**config.mk**
```make
export PLATFORM = ihp-sg13g2
export DESIGN_NAME = uart_tx_cfg
export DESIGN_NICKNAME = d
export VERILOG_FILES = /design/src/rtl/uart_pkg.sv /design/src/rtl/uart_tx_fifo.sv /design/src/rtl/uart_tx_cfg.sv
export SDC_FILE = /design/constraint.sdc
export NUM_CORES = 1
export LEC_CHECK = 0
export ABC_AREA = 1
export BUFFER_PORTS_ARGS = -buffer_cell sg13g2_buf_2
export CAP_MARGIN = 20
export CORE_MARGIN = 22
export CORE_UTILIZATION = 54
export CTS_CLUSTER_DIAMETER = 200
export DETAILED_ROUTE_END_ITERATION = 6
export PLACE_DENSITY_LB_ADDON = 0.05
export SLEW_MARGIN = 20
export SYNTH_ARGS = -nofsm -noshare
export SYNTH_HDL_FRONTEND = slang
export SYNTH_HIERARCHICAL = 1
export SYNTH_SLANG_ARGS = --single-unit
```
**constraint.sdc**
```tcl
create_clock -name clk -period 1.7 [get_ports clk]
set_clock_uncertainty 0.15 [all_clocks]
set_input_delay 0.17 -clock clk [delete_from_list [all_inputs] [get_ports clk]]
set_output_delay 0.17 -clock clk [all_outputs]
set_load 0.01 [all_outputs]
```
**src/rtl/uart_pkg.sv**
```systemverilog
// Shared UART definitions: FSM state encoding and parity-mode codes.
// ST_BREAK exists only when UART_TX_BREAK_EN is defined.
package uart_pkg;

  typedef enum logic [2:0] {
    ST_IDLE,
    ST_START,
    ST_DATA,
    ST_PARITY,
    ST_STOP
`ifdef UART_TX_BREAK_EN
    , ST_BREAK
`endif
  } uart_state_t;

  localparam logic [1:0] PAR_NONE  = 2'b00;
  localparam logic [1:0] PAR_EVEN  = 2'b01;
  localparam logic [1:0] PAR_ODD   = 2'b10;
  localparam logic [1:0] PAR_SPACE = 2'b11;

  // Parity bit from the XOR-reduction of the data word.
  function automatic logic par_bit_calc(input logic [1:0] mode, input logic data_xor);
    case (mode)
      PAR_EVEN: par_bit_calc = data_xor;
      PAR_ODD:  par_bit_calc = ~data_xor;
      default:  par_bit_calc = 1'b0;
    endcase
  endfunction

endpackage

```
**src/rtl/uart_tx_fifo.sv**
```systemverilog
// Small synchronous FIFO with wrap-around pointers, occupancy count and
// registered full/empty flags. Read data is the word at the read pointer.
module uart_tx_fifo #(
  parameter int WIDTH = 8,
  parameter int DEPTH = 4
) (
  input  logic                       clk,
  input  logic                       reset,
  input  logic                       wr_en,
  input  logic [WIDTH-1:0]           wr_data,
  input  logic                       rd_en,
  output logic [WIDTH-1:0]           rd_data,
  output logic                       full,
  output logic                       empty,
  output logic [$clog2(DEPTH+1)-1:0] count
);

  localparam int AW = $clog2(DEPTH);
  localparam int CW = $clog2(DEPTH+1);

  logic [WIDTH-1:0] mem [DEPTH];
  logic [AW-1:0]    wr_ptr_reg, rd_ptr_reg;
  logic [CW-1:0]    count_reg, count_next;
  logic             full_reg, empty_reg;
  logic             push, pop;

  // A write while full is dropped even if a read happens in the same clock.
  assign push = wr_en & ~full_reg;
  assign pop  = rd_en & ~empty_reg;

  always_comb begin
    count_next = count_reg;
    case ({push, pop})
      2'b10:   count_next = count_reg + 1'b1;
      2'b01:   count_next = count_reg - 1'b1;
      default: count_next = count_reg;
    endcase
  end

  always_ff @(posedge clk or posedge reset) begin
    if (reset) begin
      wr_ptr_reg <= '0;
      rd_ptr_reg <= '0;
      count_reg  <= '0;
      full_reg   <= 1'b0;
      empty_reg  <= 1'b1;
    end else begin
      if (push) wr_ptr_reg <= wr_ptr_reg + 1'b1;
      if (pop)  rd_ptr_reg <= rd_ptr_reg + 1'b1;
      count_reg <= count_next;
      full_reg  <= (count_next == CW'(DEPTH));
      empty_reg <= (count_next == '0);
    end
  end

  always_ff @(posedge clk) begin
    if (push) mem[wr_ptr_reg] <= wr_data;
  end

  assign rd_data = mem[rd_ptr_reg];
  assign full    = full_reg;
  assign empty   = empty_reg;
  assign count   = count_reg;

endmodule

```
**src/rtl/uart_tx_cfg.sv**
```systemverilog
// UART transmitter with per-frame data/parity/stop settings fed from a FIFO.
// Define UART_TX_BREAK_EN to add the tx_break input and BREAK state.
module uart_tx_cfg
  import uart_pkg::*;
#(
  parameter int DATA_BITS  = 8,
  parameter int OVS        = 16,
  parameter int FIFO_DEPTH = 4
) (
  input  logic                 clk,
  input  logic                 reset,
  input  logic                 sample_en,
  input  logic                 tx_en,
  input  logic                 tx_wr,
  input  logic [DATA_BITS-1:0] tx_data,
  input  logic [1:0]           par_mode,
  input  logic                 stop2,
`ifdef UART_TX_BREAK_EN
  input  logic                 tx_break,
`endif
  output logic                 txd,
  output logic                 tx_busy,
  output logic                 tx_full,
  output logic                 tx_empty,
  output logic                 tx_ovf
);

  localparam int TW = $clog2(OVS);
  localparam int BW = $clog2(DATA_BITS);
  localparam int CW = $clog2(FIFO_DEPTH+1);
  localparam logic [TW-1:0] TCNT_MAX = TW'(OVS-1);
  localparam logic [BW-1:0] BCNT_MAX = BW'(DATA_BITS-1);

  uart_state_t          state_reg;
  logic [TW-1:0]        tcnt_reg;
  logic [BW-1:0]        bcnt_reg;
  logic [DATA_BITS-1:0] shift_reg;
  logic                 par_en_reg, par_bit_reg, stop2_reg, stop_cnt_reg;
  logic                 txd_reg, busy_reg, ovf_reg;
`ifdef UART_TX_BREAK_EN
  logic                 brk_mark_reg;
`endif

  logic [DATA_BITS-1:0] fifo_rd_data;
  logic [CW-1:0]        fifo_count;
  logic                 fifo_full, fifo_empty;
  logic                 bit_end, stop_end, frame_start, break_req;

`ifdef UART_TX_BREAK_EN
  assign break_req = tx_break;
`else
  assign break_req = 1'b0;
`endif

  assign bit_end  = sample_en & (tcnt_reg == TCNT_MAX);
  assign stop_end = (state_reg == ST_STOP) & bit_end & (~stop2_reg | stop_cnt_reg);
  // A pop both starts a frame from IDLE and chains frames straight out of STOP.
  assign frame_start = sample_en & tx_en & (fifo_count != '0) &
                       (((state_reg == ST_IDLE) & ~break_req) | stop_end);

  uart_tx_fifo #(
    .WIDTH (DATA_BITS),
    .DEPTH (FIFO_DEPTH)
  ) u_fifo (
    .clk     (clk),
    .reset   (reset),
    .wr_en   (tx_wr),
    .wr_data (tx_data),
    .rd_en   (frame_start),
    .rd_data (fifo_rd_data),
    .full    (fifo_full),
    .empty   (fifo_empty),
    .count   (fifo_count)
  );

  always_ff @(posedge clk or posedge reset) begin
    if (reset) begin
      state_reg    <= ST_IDLE;
      tcnt_reg     <= '0;
      bcnt_reg     <= '0;
      shift_reg    <= '0;
      par_en_reg   <= 1'b0;
      par_bit_reg  <= 1'b0;
      stop2_reg    <= 1'b0;
      stop_cnt_reg <= 1'b0;
      txd_reg      <= 1'b1;
      busy_reg     <= 1'b0;
      ovf_reg      <= 1'b0;
`ifdef UART_TX_BREAK_EN
      brk_mark_reg <= 1'b0;
`endif
    end else begin
      ovf_reg <= tx_wr & fifo_full;
      if (sample_en) begin
        tcnt_reg <= bit_end ? '0 : tcnt_reg + 1'b1;
        case (state_reg)
          ST_IDLE: begin
            tcnt_reg <= '0;
`ifdef UART_TX_BREAK_EN
            if (tx_break) begin
              state_reg <= ST_BREAK;
              txd_reg   <= 1'b0;
              busy_reg  <= 1'b1;
            end
`endif
          end
          ST_START: begin
            if (bit_end) begin
              state_reg <= ST_DATA;
              txd_reg   <= shift_reg[0];
              shift_reg <= shift_reg >> 1;
            end
          end
          ST_DATA: begin
            if (bit_end) begin
              if (bcnt_reg == BCNT_MAX) begin
                bcnt_reg  <= '0;
                state_reg <= par_en_reg ? ST_PARITY : ST_STOP;
                txd_reg   <= par_en_reg ? par_bit_reg : 1'b1;
              end else begin
                bcnt_reg  <= bcnt_reg + 1'b1;
                txd_reg   <= shift_reg[0];
                shift_reg <= shift_reg >> 1;
              end
            end
          end
          ST_PARITY: begin
            if (bit_end) begin
              state_reg <= ST_STOP;
              txd_reg   <= 1'b1;
            end
          end
          ST_STOP: begin
            if (bit_end) begin
              if (stop2_reg && !stop_cnt_reg) begin
                stop_cnt_reg <= 1'b1;
              end else begin
                stop_cnt_reg <= 1'b0;
                state_reg    <= ST_IDLE;
                busy_reg     <= 1'b0;
              end
            end
          end
`ifdef UART_TX_BREAK_EN
          // Hold the line low while tx_break is up, then one bit time of mark.
          ST_BREAK: begin
            if (!brk_mark_reg) begin
              tcnt_reg <= '0;
              if (!tx_break) begin
                brk_mark_reg <= 1'b1;
                txd_reg      <= 1'b1;
              end
            end else if (bit_end) begin
              brk_mark_reg <= 1'b0;
              state_reg    <= ST_IDLE;
              busy_reg     <= 1'b0;
            end
          end
`endif
          default: begin
            state_reg <= ST_IDLE;
            txd_reg   <= 1'b1;
            busy_reg  <= 1'b0;
          end
        endcase
        // Frame settings are captured here and ignored until the next pop.
        if (frame_start) begin
          state_reg    <= ST_START;
          tcnt_reg     <= '0;
          bcnt_reg     <= '0;
          stop_cnt_reg <= 1'b0;
          shift_reg    <= fifo_rd_data;
          par_en_reg   <= (par_mode != PAR_NONE);
          par_bit_reg  <= par_bit_calc(par_mode, ^fifo_rd_data);
          stop2_reg    <= stop2;
          txd_reg      <= 1'b0;
          busy_reg     <= 1'b1;
        end
      end
    end
  end

  assign txd      = txd_reg;
  assign tx_busy  = busy_reg;
  assign tx_full  = fifo_full;
  assign tx_empty = fifo_empty;
  assign tx_ovf   = ovf_reg;

endmodule

```
**ihp-sg13g2_excerpts/config.mk**
```make
# Excerpt of ihp-sg13g2/config.mk
# The design's config.mk overrides what is set with ?=.
export DONT_USE_CELLS += \
sg13g2_lgcp_1 \
sg13g2_sighold \
sg13g2_slgcp_1 \
sg13g2_dfrbp_2
export IO_PLACER_V ?= Metal2
export IO_PLACER_H ?= Metal3
export CORE_MARGIN ?= 17.5
export PLACE_DENSITY ?= 0.65
export MIN_ROUTING_LAYER    ?= Metal2
export MAX_ROUTING_LAYER    ?= Metal5
```
**ihp-sg13g2_excerpts/tech.lef**
```lef
# Excerpt of ihp-sg13g2/lef/sg13g2_tech.lef
LAYER Metal1
  TYPE ROUTING ;
  DIRECTION HORIZONTAL ;
  PITCH 0.42 ;
  WIDTH 0.16 ;
END Metal1
LAYER Metal2
  TYPE ROUTING ;
  DIRECTION VERTICAL ;
  PITCH 0.48 ;
  WIDTH 0.20 ;
END Metal2
LAYER Metal3
  TYPE ROUTING ;
  DIRECTION HORIZONTAL ;
  PITCH 0.42 ;
  WIDTH 0.20 ;
END Metal3
LAYER Metal4
  TYPE ROUTING ;
  DIRECTION VERTICAL ;
  PITCH 0.48 ;
  WIDTH 0.20 ;
END Metal4
LAYER Metal5
  TYPE ROUTING ;
  DIRECTION HORIZONTAL ;
  PITCH 0.42 ;
  WIDTH 0.20 ;
END Metal5
# Excerpt of ihp-sg13g2/lef/sg13g2_stdcell.lef
SITE CoreSite
  CLASS CORE ;
  SIZE 0.48 BY 3.78 ;
END CoreSite
```
**ihp-sg13g2_excerpts/setRC.tcl**
```tcl
# Excerpt of ihp-sg13g2/setRC.tcl
# Resistance in kohm and capacitance in pF, per um of wire. Final timing uses extracted values instead.
set_layer_rc -layer Metal2 -resistance 2.53519E-03 -capacitance 1.69121E-04
set_layer_rc -layer Metal3 -resistance 1.54329E-03 -capacitance 1.82832E-04
set_layer_rc -layer Metal4 -resistance 6.31424E-04 -capacitance 1.66454E-04
set_layer_rc -layer Metal5 -resistance 6.84051E-04 -capacitance 8.57431E-05
set_wire_rc -signal -resistance 2.07259E-03 -capacitance 1.73072E-04
set_wire_rc -clock -resistance 2.48603E-03 -capacitance 1.44812E-04
```
**ihp-sg13g2_excerpts/cells.lib**
```liberty
/* Excerpt of the cell library that the flow read, with its values unchanged. It holds, for a
   selection of cell families, the type with the most total area after synthesis of the first run.
   It also covers part of the worst setup path after synthesis of the first run. Some of that path's
   arcs have their delay table, in full. Everything else is left out. */
/* ihp-sg13g2/lib/sg13g2_stdcell_typ_1p20V_25C.lib */
library (sg13g2_stdcell_typ_1p20V_25C) {
  delay_model : table_lookup;
  capacitive_load_unit (1,pf);
  leakage_power_unit : "1pW";
  time_unit : "1ns";
  voltage_unit : "1V";
  input_threshold_pct_fall : 50;
  input_threshold_pct_rise : 50;
  nom_temperature : 25;
  nom_voltage : 1.2;
  output_threshold_pct_fall : 50;
  output_threshold_pct_rise : 50;
  slew_lower_threshold_pct_fall : 20;
  slew_lower_threshold_pct_rise : 20;
  slew_upper_threshold_pct_fall : 80;
  slew_upper_threshold_pct_rise : 80;
  operating_conditions (sg13g2_stdcell_typ_1p20V_25C) {
    process : 1;
    temperature : 25;
    voltage : 1.2;
  }
  lu_table_template (TIMING_DELAY_7x7ds1) {
    variable_1 : input_net_transition;
    variable_2 : total_output_net_capacitance;
  }
  cell (sg13g2_a21oi_1) {
    area : 9.072;
    cell_leakage_power : 114.477;
    pin (Y) {
      direction : "output";
      function : "!((A1*A2)+B1)";
      max_capacitance : 0.3;
    }
    pin (A1) {
      direction : "input";
      capacitance : 0.00301392;
    }
    pin (A2) {
      direction : "input";
      capacitance : 0.00304949;
    }
    pin (B1) {
      direction : "input";
      capacitance : 0.00287829;
    }
  }
  cell (sg13g2_dfrbpq_1) {
    area : 48.9888;
    cell_leakage_power : 510.516;
    pin (Q) {
      direction : "output";
      function : "IQ";
      max_capacitance : 0.3;
    }
    pin (CLK) {
      direction : "input";
      capacitance : 0.00276968;
    }
    pin (D) {
      direction : "input";
      capacitance : 0.00141962;
    }
    pin (RESET_B) {
      direction : "input";
      capacitance : 0.00508666;
    }
    ff (IQ,IQN) {
      clear : "RESET_B'";
      clocked_on : "CLK";
      next_state : "D";
    }
  }
  cell (sg13g2_inv_1) {
    area : 5.4432;
    cell_leakage_power : 63.0032;
    pin (Y) {
      direction : "output";
      function : "!(A)";
      max_capacitance : 0.3;
      timing () {
        related_pin : "A";
        timing_sense : negative_unate;
        timing_type : combinational;
        cell_rise (TIMING_DELAY_7x7ds1) {
          index_1 ("0.0186, 0.0966, 0.174, 0.3294, 0.6408, 1.263, 2.5074");
          index_2 ("0.001, 0.0234, 0.039, 0.0648, 0.108, 0.18, 0.3");
          values ( \
            "0.0205647, 0.0848969, 0.128137, 0.199515, 0.318905, 0.518173, 0.849492", \
            "0.0398334, 0.127379, 0.172342, 0.243951, 0.363448, 0.563548, 0.894211", \
            "0.0494593, 0.16103, 0.211237, 0.285953, 0.405855, 0.604919, 0.93662", \
            "0.06145, 0.213087, 0.276414, 0.363301, 0.491278, 0.693125, 1.02497", \
            "0.0755205, 0.288689, 0.374069, 0.487653, 0.64212, 0.86334, 1.20383", \
            "0.0904964, 0.386189, 0.508826, 0.663145, 0.869187, 1.1435, 1.52963", \
            "0.103076, 0.507299, 0.680755, 0.904929, 1.19043, 1.56201, 2.05537" \
          );
        }
      }
    }
    pin (A) {
      direction : "input";
      capacitance : 0.00286745;
    }
  }
  cell (sg13g2_nand2_1) {
    area : 7.2576;
    cell_leakage_power : 81.2456;
    pin (Y) {
      direction : "output";
      function : "!(A*B)";
      max_capacitance : 0.3;
    }
    pin (A) {
      direction : "input";
      capacitance : 0.00288593;
    }
    pin (B) {
      direction : "input";
      capacitance : 0.00297812;
    }
  }
  cell (sg13g2_nor3_2) {
    area : 16.3296;
    pin (Y) {
      direction : "output";
      function : "!(A+B+C)";
      max_capacitance : 0.6;
      timing () {
        related_pin : "C";
        timing_sense : negative_unate;
        timing_type : combinational;
        cell_rise (TIMING_DELAY_7x7ds1) {
          index_1 ("0.0186, 0.0966, 0.174, 0.3294, 0.6408, 1.263, 2.5074");
          index_2 ("0.001, 0.0468, 0.078, 0.1296, 0.216, 0.36, 0.6");
          values ( \
            "0.0462979, 0.253526, 0.390759, 0.617562, 0.997037, 1.62928, 2.68308", \
            "0.0695274, 0.282839, 0.420789, 0.648393, 1.02916, 1.66096, 2.71514", \
            "0.0837911, 0.313448, 0.451341, 0.678827, 1.05892, 1.69223, 2.74592", \
            "0.103388, 0.372808, 0.514885, 0.74282, 1.1224, 1.75539, 2.80949", \
            "0.131708, 0.469908, 0.631673, 0.872589, 1.25616, 1.88833, 2.94145", \
            "0.171893, 0.606864, 0.806901, 1.08925, 1.50625, 2.1514, 3.20189", \
            "0.229713, 0.794729, 1.05377, 1.40776, 1.91268, 2.63493, 3.73142" \
          );
        }
      }
    }
    pin (A) {
      direction : "input";
      capacitance : 0.00575969;
    }
    pin (B) {
      direction : "input";
      capacitance : 0.0057518;
    }
    pin (C) {
      direction : "input";
      capacitance : 0.00557185;
    }
  }
  cell (sg13g2_o21ai_1) {
    area : 9.072;
    cell_leakage_power : 126.64;
    pin (Y) {
      direction : "output";
      function : "!((A1+A2)*B1)";
      max_capacitance : 0.3;
    }
    pin (A1) {
      direction : "input";
      capacitance : 0.00337155;
    }
    pin (A2) {
      direction : "input";
      capacitance : 0.0033406;
    }
    pin (B1) {
      direction : "input";
      capacitance : 0.00320963;
    }
  }
}
```
[Use of the excerpt's cells after synthesis of the first run]
Cells by type
  dfrbpq_1: count 66, total area 3233.3 µm²
  nand2_1: count 85, total area 616.9 µm²
  o21ai_1: count 51, total area 462.7 µm²
  a21oi_1: count 23, total area 208.7 µm²
  inv_1: count 38, total area 206.8 µm²
  nor3_2: count 2, total area 32.7 µm²
  types not in the excerpt (21): count 118, total area 1264.3 µm²
  total: count 383, total area 6025.3 µm²

[Slew, load and delay along the worst setup path after synthesis of the first run]
Ideal clock, no wire load.
Launch
  path type: register to register
  launch clock arrival: 0.0000 ns
Arcs
  dfrbpq_1: arc CLK -> Q, transitions rise -> rise, slew at the input 0.0000 ns, output load 0.0120 pF, arc delay 0.1793 ns
  nand2_2: arc B -> Y, transitions rise -> fall, slew at the input 0.0594 ns, output load 0.0158 pF, arc delay 0.0805 ns
  nor3_2: arc C -> Y, transitions fall -> rise, slew at the input 0.0616 ns, output load 0.0118 pF, arc delay 0.1087 ns
  nand4_1: arc A -> Y, transitions rise -> fall, slew at the input 0.1145 ns, output load 0.0057 pF, arc delay 0.1270 ns
  nand2_1: arc A -> Y, transitions fall -> rise, slew at the input 0.1117 ns, output load 0.0057 pF, arc delay 0.0646 ns
  nand2_2: arc A -> Y, transitions rise -> fall, slew at the input 0.0511 ns, output load 0.0418 pF, arc delay 0.1337 ns
  inv_4: arc A -> Y, transitions fall -> rise, slew at the input 0.1380 ns, output load 0.0238 pF, arc delay 0.0619 ns
  buf_8: arc A -> X, transitions rise -> rise, slew at the input 0.0510 ns, output load 0.0350 pF, arc delay 0.0850 ns
  nand2_2: arc A -> Y, transitions rise -> fall, slew at the input 0.0322 ns, output load 0.0220 pF, arc delay 0.0793 ns
  inv_1: arc A -> Y, transitions fall -> rise, slew at the input 0.0778 ns, output load 0.0058 pF, arc delay 0.0528 ns
  nand3_1: arc A -> Y, transitions rise -> fall, slew at the input 0.0432 ns, output load 0.0057 pF, arc delay 0.0812 ns
  nand2_1: arc A -> Y, transitions fall -> rise, slew at the input 0.0747 ns, output load 0.0029 pF, arc delay 0.0447 ns
  nand2_1: arc A -> Y, transitions rise -> fall, slew at the input 0.0388 ns, output load 0.0028 pF, arc delay 0.0442 ns
  nand2_1: arc A -> Y, transitions fall -> rise, slew at the input 0.0345 ns, output load 0.0117 pF, arc delay 0.0598 ns
  nand2_2: arc A -> Y, transitions rise -> fall, slew at the input 0.0661 ns, output load 0.0055 pF, arc delay 0.0515 ns
  nor2_2: arc B -> Y, transitions fall -> rise, slew at the input 0.0416 ns, output load 0.0014 pF, arc delay 0.0384 ns
End of the path
  arrival: 1.2927 ns
  data required time: 1.4310 ns
  path slack: 0.1383 ns

==> results of run 1 <==
power by group:
part | switching, W | internal (W)
registers | 0.000261 | 0.00300
logic | 0.00114 | 0.000793
clock network | 0.000448 | 0.000733
total | 0.00185 | 0.00453
worst min-delay path by stage:
| stage | to | slack (ns) | cells past startpoint |
|---|---|---|---|
| 2_1_floorplan | tx_ovf$_DFF_PP0_ | 0.1 | 2 |
| 3_3_place_gp | tx_busy$_DFFE_PP0P_ | 0.13 | 2 |
| 3_5_place_dp | u_fifo/mem[1][2]$_DFFE_PP_ | 0.13 | 2 |
| 4_1_cts | bcnt_reg[0]$_DFFE_PP0P_ | 0.05 | 6 |
| 5_1_grt | stop2_reg$_DFFE_PP0P_ | 0.06 | 5 |
| 6_report | stop2_reg$_DFFE_PP0P_ | 0.06 | 5 |
per-layer routing:
metal   vias up  share of wire, %  routed length (um)  GRT usage, %
Metal4        2               2.4                 233         0.147
Metal3       59                43                4150          9.76
Metal5        -             0.041                   4             0
Metal2     1171                55                5360          16.5
Metal1     1501                 -                   -             -
area by class of cell:
type | instances | area (um^2) | area share [%]
tie cells | 32 | 232 | 3.20
flip-flops and latches | 66 | 3230 | 44.5
multi-input cells | 261 | 2370 | 32.6
inverters | 42 | 247 | 3.40
repair buffers | 73 | 711 | 9.80
clock inverters | 14 | 76.2 | 1.05
clock buffers | 17 | 392 | 5.40
kinds of logic (layout without fill, tap and decap cells):
group	after synthesis	count (layout)	share of synthesized area (%)
AND/OR/NAND/NOR	164	164	22.9
AO/OA/AOI/OAI	82	82	12.6
flip-flops	66	66	53.7
buffers and inverters	55	146	7.02
XOR/XNOR	14	14	3.37
other	1	32	0.120
multiplexers	1	1	0.331
worst min-delay path: stages:
cell and delay, ns:
buf_2 0.06, inv_1 0.03, nor3_1 0.05, nand2_2 0.06
mux2_2 0.11
cells in the final DEF, fill, tap and decap left out, drive strengths merged, types with 2 or more instances in the layout:
cell	synthesis	routed
dfrbpq	66	66
nand2b	10	10
o21ai	51	51
xnor2	11	11
nor3	10	10
a22oi	8	8
nor2b	2	2
nand3	20	20
nand2	102	102
dlygate4sd3	0	14
nor2	17	17
inv	42	56
tiehi	1	32
a21oi	23	23
buf	13	75
xor2	3	3
per-stage QoR:
step	util, %	total power, W	cells	hold slack (ns)
floorplan	-	0.00468	414	0.0994
global placement	60.0	0.00505	445	0.129
detailed placement	60.0	0.00510	445	0.132
CTS	66.6	0.00632	491	0.0494
global route	67.6	0.00677	505	0.0554
finish	67.6	0.00638	505	0.0578
what timing repair did:
| item | 4_1_cts | 5_1_grt |
|---|---|---|
| hold endpoints to repair | 43 | 0 |
| setup endpoints to repair | 0 | 10 |
| setup buffers | 0 | 15 |
| hold buffers | 15 | 0 |
| resized for setup | 0 | 5 |
==> flow_summary.ini, run 1 <==
[worst_setup_path]
r2r-end = par_en_reg$_DFFE_PP0P_
cp-startpoint = tcnt_reg[0]$_DFFE_PP0P_
cp.arrival_ns = 1.67
critPathCaptureType = register
crit_slowest_cell = dlygate4sd3_1
path_buf_inv = 3
timing.rr.start = tcnt_reg[0]$_DFFE_PP0P_
startpoint_type = register
cp-endpoint = par_en_reg$_DFFE_PP0P_
ff2ff_path_depth = 10
r2r_slack_ns = 0.08
slowest_delay_ns = 0.38
path_cells = nand2_2 -> nor3_2 -> nand4_1 -> nand2_1 -> nand2_2 -> inv_4 -> buf_1 -> o21ai_1 -> dlygate4sd3_1 -> o21ai_1
cp.required_ns = 1.76
crit_path_max_fanout = 4
critPathTopFamily = simple AND/OR/NAND/NOR gates
worstSetupPathType = register to register
cp.depth = 10

[cells_and_area]
final_area_mm2 = 0.00726
largest_reg_flops = 32
drive_gt1_share_pct = 14.5
diodes = 0
final_nets = 509
area.growth.synth_to_final_pct = 20.4
fillCellCount = 543

[timing]
worst-slew-pin-transition_ns = 0.368
drv_fanout = 1
setup_violations = 0
slew_headroom_pct = 85.3
period_share_pct = 95.0
fin_crit_ns = 1.62
timing.final.ws_setup_ns = 0.0845
finalHoldViolCount = 0
tns_ns = 0
clock.fmax_mhz = 619
maxSlewViolCount = 0

[detailed_routing]
wl_um = 9740
drtIter0Drc = 105
viasPerCell = 5.41
wire_per_inst_um = 19.3
drc = 0
firstDrtPassIters = 4
num_vias = 2733
ant_nets = 0

[job]
max-cap-violations = 0

[outcome]
violations = max-fanout violations
status = complete, but fails checks

[die]
die_area_mm2 = 0.0224
start_util_pct = 56.2
io_pins = 21
fp.dieW_um = 150
taps = 0
rows = 27
core_area_mm2 = 0.0107
chipHeight_um = 150

[clock_tree]
clk_latency_ns = 0.33
cts_buffers = 17
root_buffer = buf_4
h-tree-depth = 4
path_clk_slew_ns = 0.03
clock_sinks = 66
cts_tree = built
clockBufferDepth = 2

[global_route]
grt_max_degree = 17
grt_first_pass_wirelength_um = 16000
overflow = 0
antenna_found_initial = 0
grt_pass1_vias = 2739
grt.total_usage_pct = 6.38

[synth]
synth_area_mm2 = 0.00603
synth.top_cell.area_share_pct = 53.7
synth_warnings = 4
avgSynthCellArea_um2 = 15.7
ys_seq_elements = 66
yosysMostFrequentCell = nand2_1
synth_commonest_cells = nand2_1, dfrbpq_1, o21ai_1, inv_1, a21oi_1
synth_area_leader_cell = dfrbpq_1
syn_inst = 383
synth_seq_area_share_pct = 53.7
synth_cell_types = 27
yosys-top-cells-area = dfrbpq_1, nand2_1, o21ai_1
yosys_most_used_dff = dfrbpq_1

[place]
place_ws_ns = 0.0362
place_area_mm2 = 0.00644
port_buffers = 20
dp_hpwl_um = 7170
gp_congestion = 0.477

[power]
ir_worst_vdd_uv = 13600
power_leakage_nw = 259
power_density_mw_per_mm2 = 879

[worst_hold_path]
hp-start = tx_en
hold_class = input port to register
No activity file was read; power rests on OpenSTA's default activity.
==> inputs of run 2 (changes only) <==
--- a/config.mk
+++ b/config.mk
@@ -7,9 +7,9 @@
 export LEC_CHECK = 0
 export ABC_AREA = 1
 export BUFFER_PORTS_ARGS = -buffer_cell sg13g2_buf_2
-export CAP_MARGIN = 20
+export CAP_MARGIN = 30
 export CORE_MARGIN = 22
-export CORE_UTILIZATION = 54
+export CORE_UTILIZATION = 30
 export CTS_CLUSTER_DIAMETER = 200
 export DETAILED_ROUTE_END_ITERATION = 6
 export PLACE_DENSITY_LB_ADDON = 0.05
==> flow_summary.ini, run 2 (synthesized netlist as in run 1, its figures left out) <==
[die]
io_pins = 21
die_area_mm2 = 0.0345
chipHeight_um = 186
start_util_pct = 30.4
taps = 0
rows = 37
fp.dieW_um = 186
core_area_mm2 = 0.0198

[timing]
slew_headroom_pct = 87.2
drv_fanout = 1
fin_crit_ns = 1.57
setup_violations = 0
clock.fmax_mhz = 636
maxSlewViolCount = 0
timing.final.ws_setup_ns = 0.128
finalHoldViolCount = 0
period_share_pct = 92.5
worst-slew-pin-transition_ns = 0.321

[power]
p_int_w = 0.00523
p_clk_share_pct = 28.1
switching_share_pct = 27.6
power_w = 0.00722
power_density_mw_per_mm2 = 951
power_leakage_nw = 800
p_comb_share_pct = 26.8
netSwitchingPower_w = 0.00199
power_frac_seq_pct = 45.2
ir_worst_vdd_uv = 10200

[cells_and_area]
final_area_mm2 = 0.00759
final_nets = 507
fillCellCount = 1291
drive_gt1_share_pct = 14.7
largest_reg_flops = 32
final_cell_mix = nand2_1, dfrbpq_1, inv_1, o21ai_1
final_util_pct = 38.3
diodes = 0
regArea_mm2 = 0.00323
final_common_cell = nand2_1
multi_input_area_mm2 = 0.00237
area.growth.synth_to_final_pct = 26.0

[place]
gp_congestion = 0.472
port_buffers = 20
place_ws_ns = 0.0556
place_area_mm2 = 0.00647
dp_hpwl_um = 7920

[worst_setup_path]
path_cells = nand2_2 -> nor3_2 -> nand4_1 -> nand2_1 -> nand2_2 -> inv_4 -> nand2_2 -> inv_1 -> nand3_1 -> buf_1 -> nand3_1 -> nand2_2 -> nand2_2 -> nor2_2
cp.required_ns = 1.73
slowest_delay_ns = 0.20
startpoint_type = register
cpMostUsedCell = nand2_2
critPathCaptureType = register
crit_path_max_fanout = 8
r2r_slack_ns = 0.13
cp.arrival_ns = 1.60
crit_slowest_cell = dfrbpq_1
worstSetupPathType = register to register

[clock_tree]
h-tree-depth = 4
path_clk_slew_ns = 0.03
clock_sinks = 66
cts_tree = built
cts_buffers = 17
clockBufferDepth = 2
clk_latency_ns = 0.29
root_buffer = buf_8

[job]
max-cap-violations = 0

[detailed_routing]
firstDrtPassIters = 4
drtIter0Drc = 63
wire_per_inst_um = 20.7
ant_nets = 0
metal3WireLength_um = 4650
drc = 0
viasPerCell = 5.27
wl_metal4_um = 38
num_vias = 2651
wl_um = 10400
metal2_length_um = 5720

[outcome]
status = complete, but fails checks
violations = max-fanout violations

[global_route]
grt_pass1_vias = 2826
grt_first_pass_wirelength_um = 17200
antenna_found_initial = 0
overflow = 0
grt.total_usage_pct = 4.48
grt_max_degree = 17

[worst_hold_path]
hold_class = input port to asynchronous set/reset pin
==> run 2: changes by cell type in the layout (fill, tap and decap cells not counted), sizes merged <==
cell         delta
dlygate4sd3     -2
==> run 2: cell type report <==
class,count,area share (%)
multi-input combinational,261,31.2
timing repair buffer,71,9.01
inverter,42,3.25
clock inverter,14,1.00
sequential,66,42.6
clock buffer,17,9.87
tie,32,3.06
==> run 2: power groups by stage <==
stage,sequential [W],clock [W],combinational [W]
floorplan,0.00320,0,0.00149
global placement,0.00328,0,0.00188
detailed placement,0.00328,0,0.00188
CTS,0.00327,0.00208,0.00190
global route,0.00332,0.00214,0.00221
finish,0.00326,0.00203,0.00193
==> run 2: per-stage QoR <==
stage	instances	hold slack (ns)	TNS, ns
finish	503	0.0404	0
global route	503	0.0368	-0.00353
CTS	493	0.0348	0
detailed placement	449	0.133	0
global placement	449	0.129	0
floorplan	414	0.0994	0
==> run 2: final timing paths <==
| check | startpoint | end | cells past startpoint |
|---|---|---|---|
| min in group clk | tx_en | shift_reg[6]$_DFFE_PP0P_ | 7 |
| worst min register to register | tx_busy$_DFFE_PP0P_ | tx_busy$_DFFE_PP0P_ | 2 |
| max in group asynchronous | reset | state_reg[0]$_DFFE_PP0P_ | 3 |
| worst min-delay path | reset | stop_cnt_reg$_DFFE_PP0P_ | 2 |
| worst max register to register | tcnt_reg[0]$_DFFE_PP0P_ | u_fifo/full$_DFF_PP0_ | 14 |
| worst max-delay path | tcnt_reg[0]$_DFFE_PP0P_ | u_fifo/full$_DFF_PP0_ | 14 |
==> run 2: repair_timing <==
item	CTS	global route
setup endpoints to repair	0	7
endpoints found under the hold margin	39	0
gates resized for setup	0	5
hold buffers	13	0
setup buffers	0	11
==> run 2: worst max-delay path, delay by kind of cell, from the launching register on <==
| kind | cells | cell delay (ns) |
|---|---|---|
| simple gates | 11 | 0.89 |
| flops | 1 | 0.20 |
| buf+inv | 3 | 0.21 |
==> run 2: metal layers <==
metal,vias up,global-route usage (%),share of wire [%]
Metal5,-,0,0
Metal4,0,0,0.37
Metal3,8,7.37,45
Metal2,1149,10.9,55
Metal1,1494,-,-
==> inputs of run 3 (changes only) <==
--- a/config.mk
+++ b/config.mk
@@ -13,6 +13,7 @@
 export CTS_CLUSTER_DIAMETER = 200
 export DETAILED_ROUTE_END_ITERATION = 6
 export PLACE_DENSITY_LB_ADDON = 0.05
+export SETUP_SLACK_MARGIN = 0.15
 export SLEW_MARGIN = 20
 export SYNTH_ARGS = -nofsm -noshare
 export SYNTH_HDL_FRONTEND = slang
==> flow_summary.ini, run 3 (synthesized netlist as in run 1, its figures left out) <==
[worst_setup_path]
cpMostUsedCell = nand2_2
worstSetupPathType = register to register
cp.required_ns = 1.72
r2r_slack_ns = 0.18
ff2ff_path_depth = 14
timing.rr.start = tcnt_reg[0]$_DFFE_PP0P_
path_cells = nand2_2 -> nor3_2 -> nand4_1 -> nand2_1 -> nand2_2 -> inv_4 -> nand2_2 -> inv_2 -> nand3_1 -> nand2_1 -> nand2_2 -> nand2_2 -> nand2_2 -> nor2_2
crit_slowest_cell = dfrbpq_1
r2r-end = u_fifo/full$_DFF_PP0_
slowest_delay_ns = 0.21
startpoint_type = register
crit_path_max_fanout = 5
critPathCaptureType = register
cp-startpoint = tcnt_reg[0]$_DFFE_PP0P_
cp.arrival_ns = 1.54

[global_route]
grt_max_degree = 17
overflow = 0
grt_pass1_vias = 2807
grt.total_usage_pct = 4.49
grt_first_pass_wirelength_um = 17100
antenna_found_initial = 0

[die]
io_pins = 21
fp.dieW_um = 186
rows = 37
chipHeight_um = 186
start_util_pct = 30.4
taps = 0
core_area_mm2 = 0.0198
die_area_mm2 = 0.0345

[power]
power_density_mw_per_mm2 = 944
p_int_w = 0.00529
p_clk_share_pct = 27.8
power_leakage_nw = 799
ir_worst_vdd_uv = 14000
p_comb_share_pct = 27.1
netSwitchingPower_w = 0.00199
switching_share_pct = 27.4
power_frac_seq_pct = 45.1

[cells_and_area]
drive_gt1_share_pct = 16.2
largest_reg_flops = 32
fin_cells = 513
final_cell_mix = nand2_1, dfrbpq_1, o21ai_1, inv_1, buf_1
final_common_cell = nand2_1
diodes = 0
area.growth.synth_to_final_pct = 27.9
final_nets = 517
final_area_mm2 = 0.00771

[worst_hold_path]
holdPathEnd = tx_busy$_DFFE_PP0P_
hold_class = input port to register
hp-start = sample_en
hold_depth = 4

[clock_tree]
clk_latency_ns = 0.30
cts_buffers = 17
path_clk_slew_ns = 0.03
clock_sinks = 66
root_buffer = buf_8
clockBufferDepth = 2
h-tree-depth = 4
cts_tree = built

[detailed_routing]
drc = 0
wl_um = 10600
wire_per_inst_um = 20.7
ant_nets = 0
drtIter0Drc = 54
viasPerCell = 5.18
num_vias = 2655
firstDrtPassIters = 4

[place]
place_area_mm2 = 0.00648
place_ws_ns = 0.0857
dp_hpwl_um = 8040
gp_congestion = 0.472
port_buffers = 20
placed_cells = 451

[timing]
maxSlewViolCount = 0
timing.final.ws_setup_ns = 0.182
worst-slew-pin-transition_ns = 0.306
tns_ns = 0
rsz0062_at_grt = yes
clock.fmax_mhz = 659
slew_headroom_pct = 87.8
fin_hold_ws_ns = 0.0273
setup_violations = 0
finalHoldViolCount = 0
period_share_pct = 89.3
drv_fanout = 1
fin_crit_ns = 1.52

[outcome]
status = complete, but fails checks
violations = max-fanout violations

[job]
max-cap-violations = 0
[run 3: layer usage]
layer   GRT usage (%)  routed length [um]  share of wire [%]  vias to the layer above
Metal5              0                   4              0.038                        -
Metal4              0                 111                1.0                        2
Metal3           7.30                4640                 44                       16
Metal2           11.1                5850                 55                     1127
Metal1              -                   -                  -                     1510
[run 3: layout make-up]
| class | instances | area, um^2 |
|---|---|---|
| Inverter | 42 | 250 |
| Multi-Input combinational cell | 261 | 2380 |
| Clock inverter | 14 | 76.2 |
| Timing Repair Buffer | 81 | 787 |
| Sequential cell | 66 | 3240 |
| Tie cell | 32 | 232 |
| Fill cell | 1272 | 12100 |
| Clock buffer | 17 | 749 |
[run 3: worst max path at each step]
stage                                  end  cells after the start
detailed placement  u_fifo/empty$_DFF_PP1_                     14
global route        u_fifo/empty$_DFF_PP1_                     13
floorplan            u_fifo/full$_DFF_PP0_                     15
global placement    u_fifo/empty$_DFF_PP1_                     14
CTS                 u_fifo/empty$_DFF_PP1_                     13
finish               u_fifo/full$_DFF_PP0_                     14
[run 3: timing repair]
action | in CTS | in global routing
pin swaps | 1 | 15
endpoints found under the hold margin | 39 | 0
endpoints found under the setup margin | 10 | 18
hold buffers | 15 | 0
setup buffers | 2 | 14
resized for setup | 3 | 13
[run 3: metrics by stage]
step | util, % | total power [W]
finish | 38.9 | 0.00728
global route | 38.9 | 0.00775
detailed placement | 32.7 | 0.00515
CTS | 38.2 | 0.00727
floorplan | - | 0.00469
global placement | 32.7 | 0.00514
[run 3: critical path, delay by kind of cell, from the launching register on]
family | cells | cell delay (ns)
DFF | 1 | 0.21
and+or+nand+nor | 12 | 0.95
buffers and inverters | 2 | 0.08
[run 3: power by group through the flow]
stage               logic, W  registers (W)  clock network (W)
floorplan            0.00149        0.00320                  0
global placement     0.00183        0.00331                  0
detailed placement   0.00184        0.00330                  0
CTS                  0.00191        0.00329            0.00207
global route         0.00226        0.00335            0.00214
finish               0.00198        0.00328            0.00202
